<file path="src/rtl/multicycle_controller.sv">
// Multi-cycle sequencing controller for the RISC-V datapath: steps each instruction
// through FETCH/DECODE/EXECUTE/MEM/WRITEBACK and drives the datapath control strobes.
module multicycle_controller #(
    parameter int unsigned COUNT_WIDTH = 32,
    parameter logic [6:0]  OP_RTYPE    = 7'b0110011,
    parameter logic [6:0]  OP_ITYPE    = 7'b0010011,
    parameter logic [6:0]  OP_LOAD     = 7'b0000011,
    parameter logic [6:0]  OP_STORE    = 7'b0100011
) (
    input  logic                   clk,
    input  logic                   reset,
    input  logic                   run,
    input  logic [6:0]             Opcode,
    input  logic                   mem_ready,
    output logic                   pc_write,
    output logic                   ir_write,
    output logic                   MemtoReg,
    output logic                   MemWrite,
    output logic                   MemRead,
    output logic                   ALUSrc,
    output logic                   RegWrite,
    output logic [1:0]             ALUOp,
    output logic                   illegal_instr,
    output logic [2:0]             state,
    output logic [COUNT_WIDTH-1:0] instr_count
);

    typedef enum logic [2:0] {
        FETCH     = 3'd0,
        DECODE    = 3'd1,
        EXECUTE   = 3'd2,
        MEM       = 3'd3,
        WRITEBACK = 3'd4
    } state_t;

    state_t                 state_q;
    state_t                 state_d;
    logic [6:0]             op_q;
    logic [COUNT_WIDTH-1:0] count_q;
    logic                   retire;

    logic is_rtype;
    logic is_load;
    logic is_store;
    logic is_memop;
    logic op_supported;

    assign is_rtype = (op_q == OP_RTYPE);
    assign is_load  = (op_q == OP_LOAD);
    assign is_store = (op_q == OP_STORE);
    assign is_memop = is_load || is_store;

    assign op_supported = (Opcode == OP_RTYPE) || (Opcode == OP_ITYPE) ||
                          (Opcode == OP_LOAD)  || (Opcode == OP_STORE);

    always_ff @(posedge clk or posedge reset) begin
        if (reset) begin
            state_q <= FETCH;
            op_q    <= '0;
            count_q <= '0;
        end else begin
            state_q <= state_d;
            if (state_q == DECODE) begin
                op_q <= Opcode;
            end
            if (retire) begin
                count_q <= count_q + COUNT_WIDTH'(1);
            end
        end
    end

    // Strobes are forced low for the whole time reset is held, even in FETCH with run=1.
    always_comb begin
        state_d       = state_q;
        retire        = 1'b0;
        pc_write      = 1'b0;
        ir_write      = 1'b0;
        MemtoReg      = 1'b0;
        MemWrite      = 1'b0;
        MemRead       = 1'b0;
        ALUSrc        = 1'b0;
        RegWrite      = 1'b0;
        ALUOp         = 2'b00;
        illegal_instr = 1'b0;
        unique case (state_q)
            FETCH: begin
                if (run && !reset) begin
                    pc_write = 1'b1;
                    ir_write = 1'b1;
                    state_d  = DECODE;
                end
            end
            DECODE: begin
                if (op_supported) begin
                    state_d = EXECUTE;
                end else begin
                    illegal_instr = !reset;
                    state_d       = FETCH;
                end
            end
            EXECUTE: begin
                ALUSrc  = !is_rtype;
                ALUOp   = is_memop ? 2'b00 : 2'b10;
                state_d = is_memop ? MEM : WRITEBACK;
            end
            MEM: begin
                MemRead  = is_load;
                MemWrite = is_store;
                ALUSrc   = 1'b1;
                ALUOp    = 2'b00;
                if (mem_ready) begin
                    state_d = is_load ? WRITEBACK : FETCH;
                    retire  = is_store;
                end
            end
            WRITEBACK: begin
                RegWrite = 1'b1;
                MemtoReg = is_load;
                ALUSrc   = !is_rtype;
                ALUOp    = is_memop ? 2'b00 : 2'b10;
                retire   = 1'b1;
                state_d  = FETCH;
            end
            default: begin
                state_d = FETCH;
            end
        endcase
    end

    assign state       = state_q;
    assign instr_count = count_q;

    mem_strobes_exclusive: assert property (@(posedge clk) disable iff (reset)
        !(MemRead && MemWrite));
    write_strobes_exclusive: assert property (@(posedge clk) disable iff (reset)
        !(RegWrite && MemWrite));

endmodule

</file>
<file path="config.mk">
export PLATFORM = ihp-sg13g2
export DESIGN_NAME = multicycle_controller
export DESIGN_NICKNAME = d
export VERILOG_FILES = /design/src/rtl/multicycle_controller.sv
export SDC_FILE = /design/constraint.sdc
export NUM_CORES = 1
export LEC_CHECK = 0
export ABC_AREA = 1
export BUFFER_PORTS_ARGS = -buffer_cell sg13g2_buf_2
export CORE_MARGIN = 20
export CORE_UTILIZATION = 52
export CTS_CLUSTER_SIZE = 8
export DETAILED_ROUTE_END_ITERATION = 10
export PLACE_DENSITY = 0.8
export SKIP_CTS_REPAIR_TIMING = 1
export SLEW_MARGIN = 20
export SYNTH_ARGS = -nofsm -noshare
export SYNTH_HDL_FRONTEND = slang
export SYNTH_SLANG_ARGS = --single-unit
</file>
<file path="constraint.sdc">
create_clock -name clk -period 1.52 [get_ports clk]
set_input_delay 0.076 -clock clk [delete_from_list [all_inputs] [get_ports clk]]
set_output_delay 0.076 -clock clk [all_outputs]
set_load 0.1 [all_outputs]
</file>
==> metrics.txt, run 1 <==
Antenna Cells 0; max-fanout violation count 0; crit end category flop; total negative setup slack 0 ps; biggest cell delay along the critical path roughly 240 ps; dominant cells by area after synthesis dfrbpq_1 (56%), nand2_1 (5.9%), inv_1 (5.0%); die width around 120 um; simple-gate area share of the yosys netlist between 20% and 30%; unrepaired setup endpoints after global routing no; layout cell share with drive strength beyond 1 between 20% and 30%; DRC 0; Routed Antenna Nets 0; Routed WL per cell about 22 um; first-pass GRT wire length 10700 um; vias per cell 5.42; worst hold path class input pin to flop; top-area cell type share of the netlist area 55.9%; setup violators final 0; CTS tree done; Slowest-stage cell, CP dfrbpq_1; flops & latches, synth 42; core footprint 0.00663 sq mm; VDD IR-drop max ~0.0034 V; post-synthesis sequential area ratio roughly 56%; Slew HR 89.2%; Worst Path Required about 1600 ps; largest net degree at the start of global routing 9; Die H ~120 um; final worst slack between 150 and 200 ps; Max Buffers Root-to-Sink 2; nets roughly 310; total iterations of the first detailed-routing run 4; complex-gate fraction of the synthesized area under 10%; LEAKAGE around 160 nW; area of the die approximately 0.015 sq mm; Max Slew Vio Count 0; Max Fanout on Critical Path 5; status finished clean; cts bufs inserted 9; Clock Skew ~3.1 ps; Post-DP HPWL between 5000 and 6000 um; synth warn 1; cells after synthesis 227; largest family of logic cells by synthesized area simple AND/OR/NAND/NOR gates; Setup WS pre-CTS 102 ps; max_cap viols 0; GRT Overall Usage between 6 and 7%; IO Port Bufs 54; Syn Area/Cell ~16 sq um; Crit path max-delay family simple AND/OR/NAND/NOR gates; R2R Setup Slk 160 ps; vias in the first global route roughly 1800; PwrDens 597 mW/mm^2; xor and xnor area share after synthesis 6.31%; depth of the CTS H-tree 3; Hold Slack 13.3 ps; Post-synth top cells dfrbpq_1 (42), inv_1 (34), nand2_1 (30); area grow syn2layout 21.4%; WP buf/inv 1; Tapcell Cnt 0; Overflow after GRT 0; initial antenna violation count 0; Clock Sinks 42; fin cells about 310; Final GP Congestion about 0.52; Worst Path Arrival roughly 1500 ps; worst skew pair latency 230 ps; Highest Clock Rate 735 MHz; clock period minus worst slack between 1000 and 1500 ps; fin crit share approximately 90%; critical path type flop to flop; most common cell in the netlist dfrbpq_1; I/O pin count 56; final instance area 0.00447 sq mm; unique cell type count in the Yosys netlist 24; Clock Root Buffer buf_4; Crit path top cell by count nand2_1; DR iter-0 viols 59; Mapped Nets around 240; Final Hold Viols 0; total length of routed wires just under 7000 um; Critical Path, Cell by Cell nand2_2, nor2_2, nand3_1, nor3_2, nand3_1, buf_2, nor2_2, nand2_1, nand2_1, nand2_1; Clock Pin Slew Worst Setup and Hold Paths 40 ps; placed insts 290; total power ~2.7 mW; Starting Density about 55%; dpl cell area ~0.0043 sq mm; Worst Max-Slew Pin Slew approximately 270 ps; dominant cell type by area after synthesis dfrbpq_1; Setup crit start kind flop; Via Count roughly 1700; Finished Core Util slightly below 70%; fillcell total 350; Post-Syn Area about 0.0037 sq mm; Main synth FF type dfrbpq_1; num rows 21; multiplexer share of the synthesized area ~1.5%
metal layers:
layer   part of all wire [%]  GRT usage [%]  up-vias  wire (um)
Metal5                     0              0        -          0
Metal4                   1.3              0        0         86
Metal2                    55           16.3      743       3760
Metal3                    44           9.62       17       2990
Metal1                     -              -      904          -
where the power goes:
group          switching (mW)  total [mW]  internal, mW
Sequential             0.0566        1.70          1.64
Combinational           0.350       0.492         0.142
Clock                   0.247       0.476         0.229
Total                   0.654        2.66          2.01
area by class of cell:
cell class | count | area, sq um | area share, %
tie | 1 | 7.26 | 0.163
timing repair buffer | 69 | 602 | 13.5
multi-input combinational | 144 | 1420 | 31.9
inverter | 36 | 207 | 4.63
clock buffer | 9 | 131 | 2.93
sequential | 42 | 2060 | 46.2
clock inverter | 6 | 32.7 | 0.731
logic make-up (layout without fill, tap and decap cells):
kind of cell           count (synthesis)  count (layout)
other                                  1               1
XOR/XNOR                              16              16
buffers and inverters                 40             120
AO/OA/AOI/OAI                         16              16
flip-flops                            42              42
multiplexers                           3               3
AND/OR/NAND/NOR                      109             109
state kept, by name, indices dropped and copies added, names as in the netlist:
name,flops
state,3
op_q,7
instr_count,32
worst paths after layout:
| path | depth (start not counted) | endpoint | from |
|---|---|---|---|
| max | 10 | instr_count[25]$_DFFE_PP0P_ | instr_count[5]$_DFFE_PP0P_ |
| min | 3 | op_q[5]$_DFFE_PP0P_ | Opcode[5] |
| max reg2reg | 10 | instr_count[25]$_DFFE_PP0P_ | instr_count[5]$_DFFE_PP0P_ |
| min reg2reg | 1 | instr_count[31]$_DFFE_PP0P_ | instr_count[31]$_DFFE_PP0P_ |
| max in group asynchronous | 4 | instr_count[18]$_DFFE_PP0P_ | reset |
| min in group asynchronous | 2 | op_q[6]$_DFFE_PP0P_ | reset |
placed cells by master (no fill, tap or decap), types with 4 or more instances in the layout:
master	synthesis	final
a21oi_1	13	13
buf_1	3	13
buf_2	1	56
buf_4	0	9
dfrbpq_1	42	39
inv_1	34	38
nand2_1	30	28
nand2_2	3	5
nand2b_1	5	5
nand3_1	18	18
nor2_1	16	15
nor2_2	3	4
nor2b_1	15	14
nor3_1	11	7
nor3_2	2	6
xnor2_1	12	12
xor2_1	4	4
worst min-delay path, stage by stage:
cell and delay [ps]:
buf_2 60, nand2_1 40, o21ai_1 40
(Power assumes the default switching activity.)
==> run 2: changes to the inputs <==
CAP_MARGIN = 20   (was default)
PLACE_DENSITY = 0.9   (was 0.8)
TNS_END_PERCENT = 100   (was default)
==> run 2 against run 1 <==
Net effect:
- setup slack worse by 8.3 ps
- flip-flop and latch count stayed put
- combinational power is 3% lower
- fmax is 0.60% lower
- critical path depth stayed put
- hold slack better by 2.5 ps
- power is 0.21% lower
- utilization stayed put
- register-to-register slack hardly changed
- design area stayed put
- critical path type unchanged
- highest routed layer unchanged
==> metrics.txt, run 2 (synthesized netlist as in run 1, its figures left out) <==
status finished clean; Worst Path Arrival 1480 ps (about the same); GRT Overall Usage 6.03% (-0.25 points); DR iter-0 viols 81 (+37%); vias in the first global route 1731 (-1.3%); most frequent cells in the layout buf_2 (56), dfrbpq_1 (39), inv_1 (38); Clock Pin Slew Worst Setup and Hold Paths 40 ps (about the same); Worst Max-Slew Pin Slew 299 ps (+28.2 ps); fin crit share 90.1% (+0.54 points); Critical Path, Cell by Cell nand2_2, nor2_2, nand3_1, nor3_2, nand3_1, buf_2, nor2_2, nand2_1, nand2_1, nand2_1; Worst Setup EP instr_count[24]$_DFFE_PP0P_; Post-DP HPWL 5440 um (-1.6%); LEAKAGE 163 nW (+4.8%); total iterations of the first detailed-routing run 4 (unchanged); final instance area 0.00447 sq mm (unchanged); first-pass GRT wire length 10500 um (-1.8%); core footprint 0.00663 sq mm (unchanged); initial antenna violation count 0 (unchanged); worst skew pair latency 230 ps (about the same); Starting Density 55.5% (unchanged); Max Slew Vio Count 0 (unchanged); num rows 21 (unchanged); IO Port Bufs 54 (unchanged); CTS tree done; PwrDens 596 mW/mm^2 (-0.21%); Setup crit start kind flop; clock period minus worst slack 1370 ps (+8.27 ps); area grow syn2layout 21.4% (unchanged); Highest Clock Rate 730 MHz (-0.60%); total negative setup slack 0 ps (unchanged); R2R Setup Slk 150 ps (about the same); biggest cell delay along the critical path 240 ps (about the same); Clock Skew 5.56 ps (+2.44 ps); fillcell total 314 (-10%); crit end category flop; crit path from instr_count[5]$_DFFE_PP0P_; Setup WS pre-CTS 107 ps (+4.76 ps); layout cell share with drive strength beyond 1 28.7% (unchanged); setup violators final 0 (unchanged); cts bufs inserted 9 (unchanged); RR Startpoint instr_count[5]$_DFFE_PP0P_; Clock Root Buffer buf_4; nets 314 (unchanged); worst hold path class input pin to flop; I/O pin count 56 (unchanged); Worst Path Required 1630 ps (about the same); Overflow after GRT 0 (unchanged); reg-to-reg endpoint instr_count[24]$_DFFE_PP0P_; largest net degree at the start of global routing 9 (unchanged); Final GP Congestion 0.548 (+4.5%); final worst slack 150 ps (-8.27 ps); vias per cell 5.22 (-3.7%); Die H 124 um (unchanged); Clock Sinks 42 (unchanged); Slew HR 88.1% (-1.1 points); max reg flops 32 (unchanged); Final Hold Viols 0 (unchanged); Hold Slack 15.7 ps (+2.47 ps); dpl cell area 0.00428 sq mm (about the same); Routed Antenna Nets 0 (unchanged); Routed WL per cell 21.1 um (-5.0%); unrepaired setup endpoints after global routing no; Finished Core Util 67.4% (unchanged); max_cap viols 0 (unchanged); critical path type flop to flop; depth of the CTS H-tree 3 (unchanged); Antenna Cells 0 (unchanged); area of the die 0.0154 sq mm (unchanged); Tapcell Cnt 0 (unchanged); Via Count 1602 (-3.7%); fin cells 307 (unchanged); DRC 0 (unchanged); total length of routed wires 6490 um (-5.0%); Crit path top cell by count nand2_1; VDD IR-drop max 0.00558 V (+66%); most common cell after layout, fill and taps aside buf_2; reg2reg path depth 10 (unchanged); max-fanout violation count 0 (unchanged); Min-Delay Startpoint Opcode[5]; die width 124 um (unchanged); total power 2.66 mW (-0.21%); Max Buffers Root-to-Sink 2 (unchanged); Max Fanout on Critical Path 5 (unchanged); Slowest-stage cell, CP dfrbpq_1; placed insts 290 (unchanged)
run 2: cell type report:
class                           instances  area, sq um  area share, %
Sequential cell                        42         2060           46.2
Multi-Input combinational cell        144         1420           31.9
Timing Repair Buffer                   69          602           13.5
Inverter                               36          207           4.63
Clock buffer                            9          131           2.93
Clock inverter                          6         32.7          0.731
Tie cell                                1         7.26          0.163
run 2: power by group:
part	internal, mW	total [mW]	switching (mW)
clock network	0.229	0.477	0.248
logic	0.142	0.479	0.337
registers	1.64	1.70	0.0638
total	2.01	2.66	0.649
run 2: worst max-delay path, delay by kind of cell (launching register included):
| family | cells | cell delay (ps) |
|---|---|---|
| buffers and inverters | 1 | 130 |
| AND/OR/NAND/NOR | 9 | 900 |
| flip-flops | 1 | 240 |
run 2: worst min-delay path by stage:
stage,to,cells after the start
after global routing,op_q[6]$_DFFE_PP0P_,3
after floorplan,op_q[3]$_DFFE_PP0P_,2
after CTS,op_q[5]$_DFFE_PP0P_,3
after detailed placement,op_q[5]$_DFFE_PP0P_,3
after global placement,op_q[5]$_DFFE_PP0P_,3
final,op_q[5]$_DFFE_PP0P_,3
run 2: metal layers:
layer	share of wire (%)	wire length, um	vias to the layer above	global-route usage, %
Metal1	-	-	901	-
Metal2	55	3580	687	15.3
Metal3	44	2870	14	9.55
Metal4	0.72	47	0	0
Metal5	0	0	-	0
==> run 3: changes to the inputs <==
PLACE_DENSITY = default   (was 0.9)
PLACE_DENSITY_LB_ADDON = 0.1   (was default)
SLEW_MARGIN = 5   (was 20)
==> run 3 against run 2 <==
Net effect:
- hold slack worse by 1.1 ps
- power up 0.32%
- die area unchanged
- count of clock-buffer cells in the layout up 1
- design area up 0.81%
- flip-flop and latch count unchanged
- register-to-register slack worse by 20 ps
- critical path type unchanged
- critical endpoint is now instr_count[27]$_DFFE_PP0P_
- largest cell class unchanged
- largest power group unchanged
==> metrics.txt, run 3 (synthesized netlist as in run 1, its figures left out) <==
CTS tree done; crit end category flop; most common cell after layout, fill and taps aside buf_2; DRC 0 (unchanged); area grow syn2layout 22.4%; num rows 21 (unchanged); Clock Sinks 42 (unchanged); Max Buffers Root-to-Sink 2 (unchanged); fin crit share 91.1% (+1.0 points); final worst slack 135 ps (-15.8 ps); Hold Slack 14.6 ps (-1.14 ps); Setup WS pre-CTS 49.8 ps (-56.9 ps); I/O pin count 56 (unchanged); Worst Path Arrival 1500 ps (+20 ps); dpl cell area 0.00429 sq mm (about the same); max reg flops 32 (unchanged); die width 124 um (unchanged); reg2reg path depth 10 (unchanged); Overflow after GRT 0 (unchanged); max-fanout violation count 0 (unchanged); Worst Path Required 1640 ps (about the same); clock period minus worst slack 1390 ps (+15.8 ps); worst skew pair latency 230 ps (about the same); Clock Root Buffer buf_4; Highest Clock Rate 722 MHz (-1.1%); Tapcell Cnt 0 (unchanged); largest net degree at the start of global routing 9 (unchanged); final instance area 0.00450 sq mm (+0.81%); critical path type flop to flop; Die H 124 um (unchanged); Final GP Congestion 0.530 (-3.2%); max_cap viols 0 (unchanged); Clock Pin Slew Worst Setup and Hold Paths 40 ps (about the same); Max Fanout on Critical Path 5 (unchanged); VDD IR-drop max 0.00670 V (+20%); fillcell total 321 (+2.2%); layout cell share with drive strength beyond 1 28.4% (-0.28 points); Slew HR 88.9% (+0.79 points); total iterations of the first detailed-routing run 6 (+2); PwrDens 593 mW/mm^2 (-0.48%); Via Count 1633 (+1.9%); total length of routed wires 6610 um (+1.9%); initial antenna violation count 0 (unchanged); setup violators final 0 (unchanged); Finished Core Util 67.9% (+0.55 points); Critical Path, Cell by Cell nand2_2, nor2_2, nand3_1, nor3_2, nand3_1, buf_1, nor2_2, nand2_1, nand2_1, nand2_1; worst hold path class input pin to flop; Routed Antenna Nets 0 (unchanged); DR iter-0 viols 67 (-17%); Post-DP HPWL 5280 um (-3.0%); Hold Path Cell Cnt 3 (unchanged); Slowest-stage cell, CP dfrbpq_1; status finished clean; nets 316 (+0.64%); GRT Overall Usage 6.12% (+0.091 points); LEAKAGE 159 nW (-2.7%); first-pass GRT wire length 10500 um (-0.42%); biggest cell delay along the critical path 240 ps (about the same); Antenna Cells 0 (unchanged); Crit path top cell by count nand2_1; IO Port Bufs 54 (unchanged); core footprint 0.00663 sq mm (unchanged); Clock Skew 2.87 ps (-2.69 ps); depth of the CTS H-tree 3 (unchanged); most frequent cells in the layout buf_2 (55), dfrbpq_1 (39), inv_1 (38); area of the die 0.0154 sq mm (unchanged); cts bufs inserted 9 (unchanged); vias per cell 5.27 (+0.95%); Starting Density 55.5% (unchanged); Final Hold Viols 0 (unchanged); vias in the first global route 1687 (-2.5%); Max Slew Vio Count 0 (unchanged); Setup crit start kind flop; Routed WL per cell 21.3 um (+0.94%); Worst Max-Slew Pin Slew 279 ps (-19.8 ps)
run 3: cell count changes in the layout (fill, tap and decap cells not counted), sizes merged:
cell	previous run	this run
buf	78	80
dlygate4sd3	0	1
run 3: worst paths after layout:
path | startpoint | to | slack, ps
setup reg to reg | instr_count[5]$_DFFE_PP0P_ | instr_count[27]$_DFFE_PP0P_ | 130
max in group asynchronous | reset | instr_count[10]$_DFFE_PP0P_ | 930
hold / removal | Opcode[6] | op_q[6]$_DFFE_PP0P_ | 10
setup / recovery | instr_count[5]$_DFFE_PP0P_ | instr_count[27]$_DFFE_PP0P_ | 130
hold reg to reg | instr_count[31]$_DFFE_PP0P_ | instr_count[31]$_DFFE_PP0P_ | 280
min in group asynchronous | reset | state[1]$_DFFE_PP0P_ | 120
run 3: critical path, delay by kind of cell (launching register included):
family | cells | cell delay, ps
buffers and inverters | 1 | 130
DFF | 1 | 240
and+or+nand+nor | 9 | 900
run 3: metal layers:
metal	GRT usage [%]	part of all wire, %	vias up	wire length (um)
Metal5	0	0	-	0
Metal1	-	-	910	-
Metal3	9.50	44	12	2930
Metal4	0	1.1	0	76
Metal2	15.8	55	711	3610
run 3: final cells by class:
type	count	area [sq um]	share of cell area, %
sequential	42	2060	45.8
timing repair buffer	71	631	14.0
clock buffer	10	138	3.06
inverter	36	207	4.59
clock inverter	6	32.7	0.726
tie	1	7.26	0.161
multi-input combinational	144	1420	31.6
run 3: stage by stage:
step	cells	power, mW	setup TNS [ps]
2_1_floorplan	227	2.09	-3650
3_3_place_gp	290	2.20	0
3_5_place_dp	290	2.21	0
4_1_cts	306	2.68	0
5_1_grt	310	2.77	-15.9
6_report	310	2.67	0
run 3: power by group:
group / total (mW) / switching, mW / internal [mW]
clock: 0.481 / 0.244 / 0.236
sequential: 1.71 / 0.0667 / 1.64
combinational: 0.481 / 0.337 / 0.143
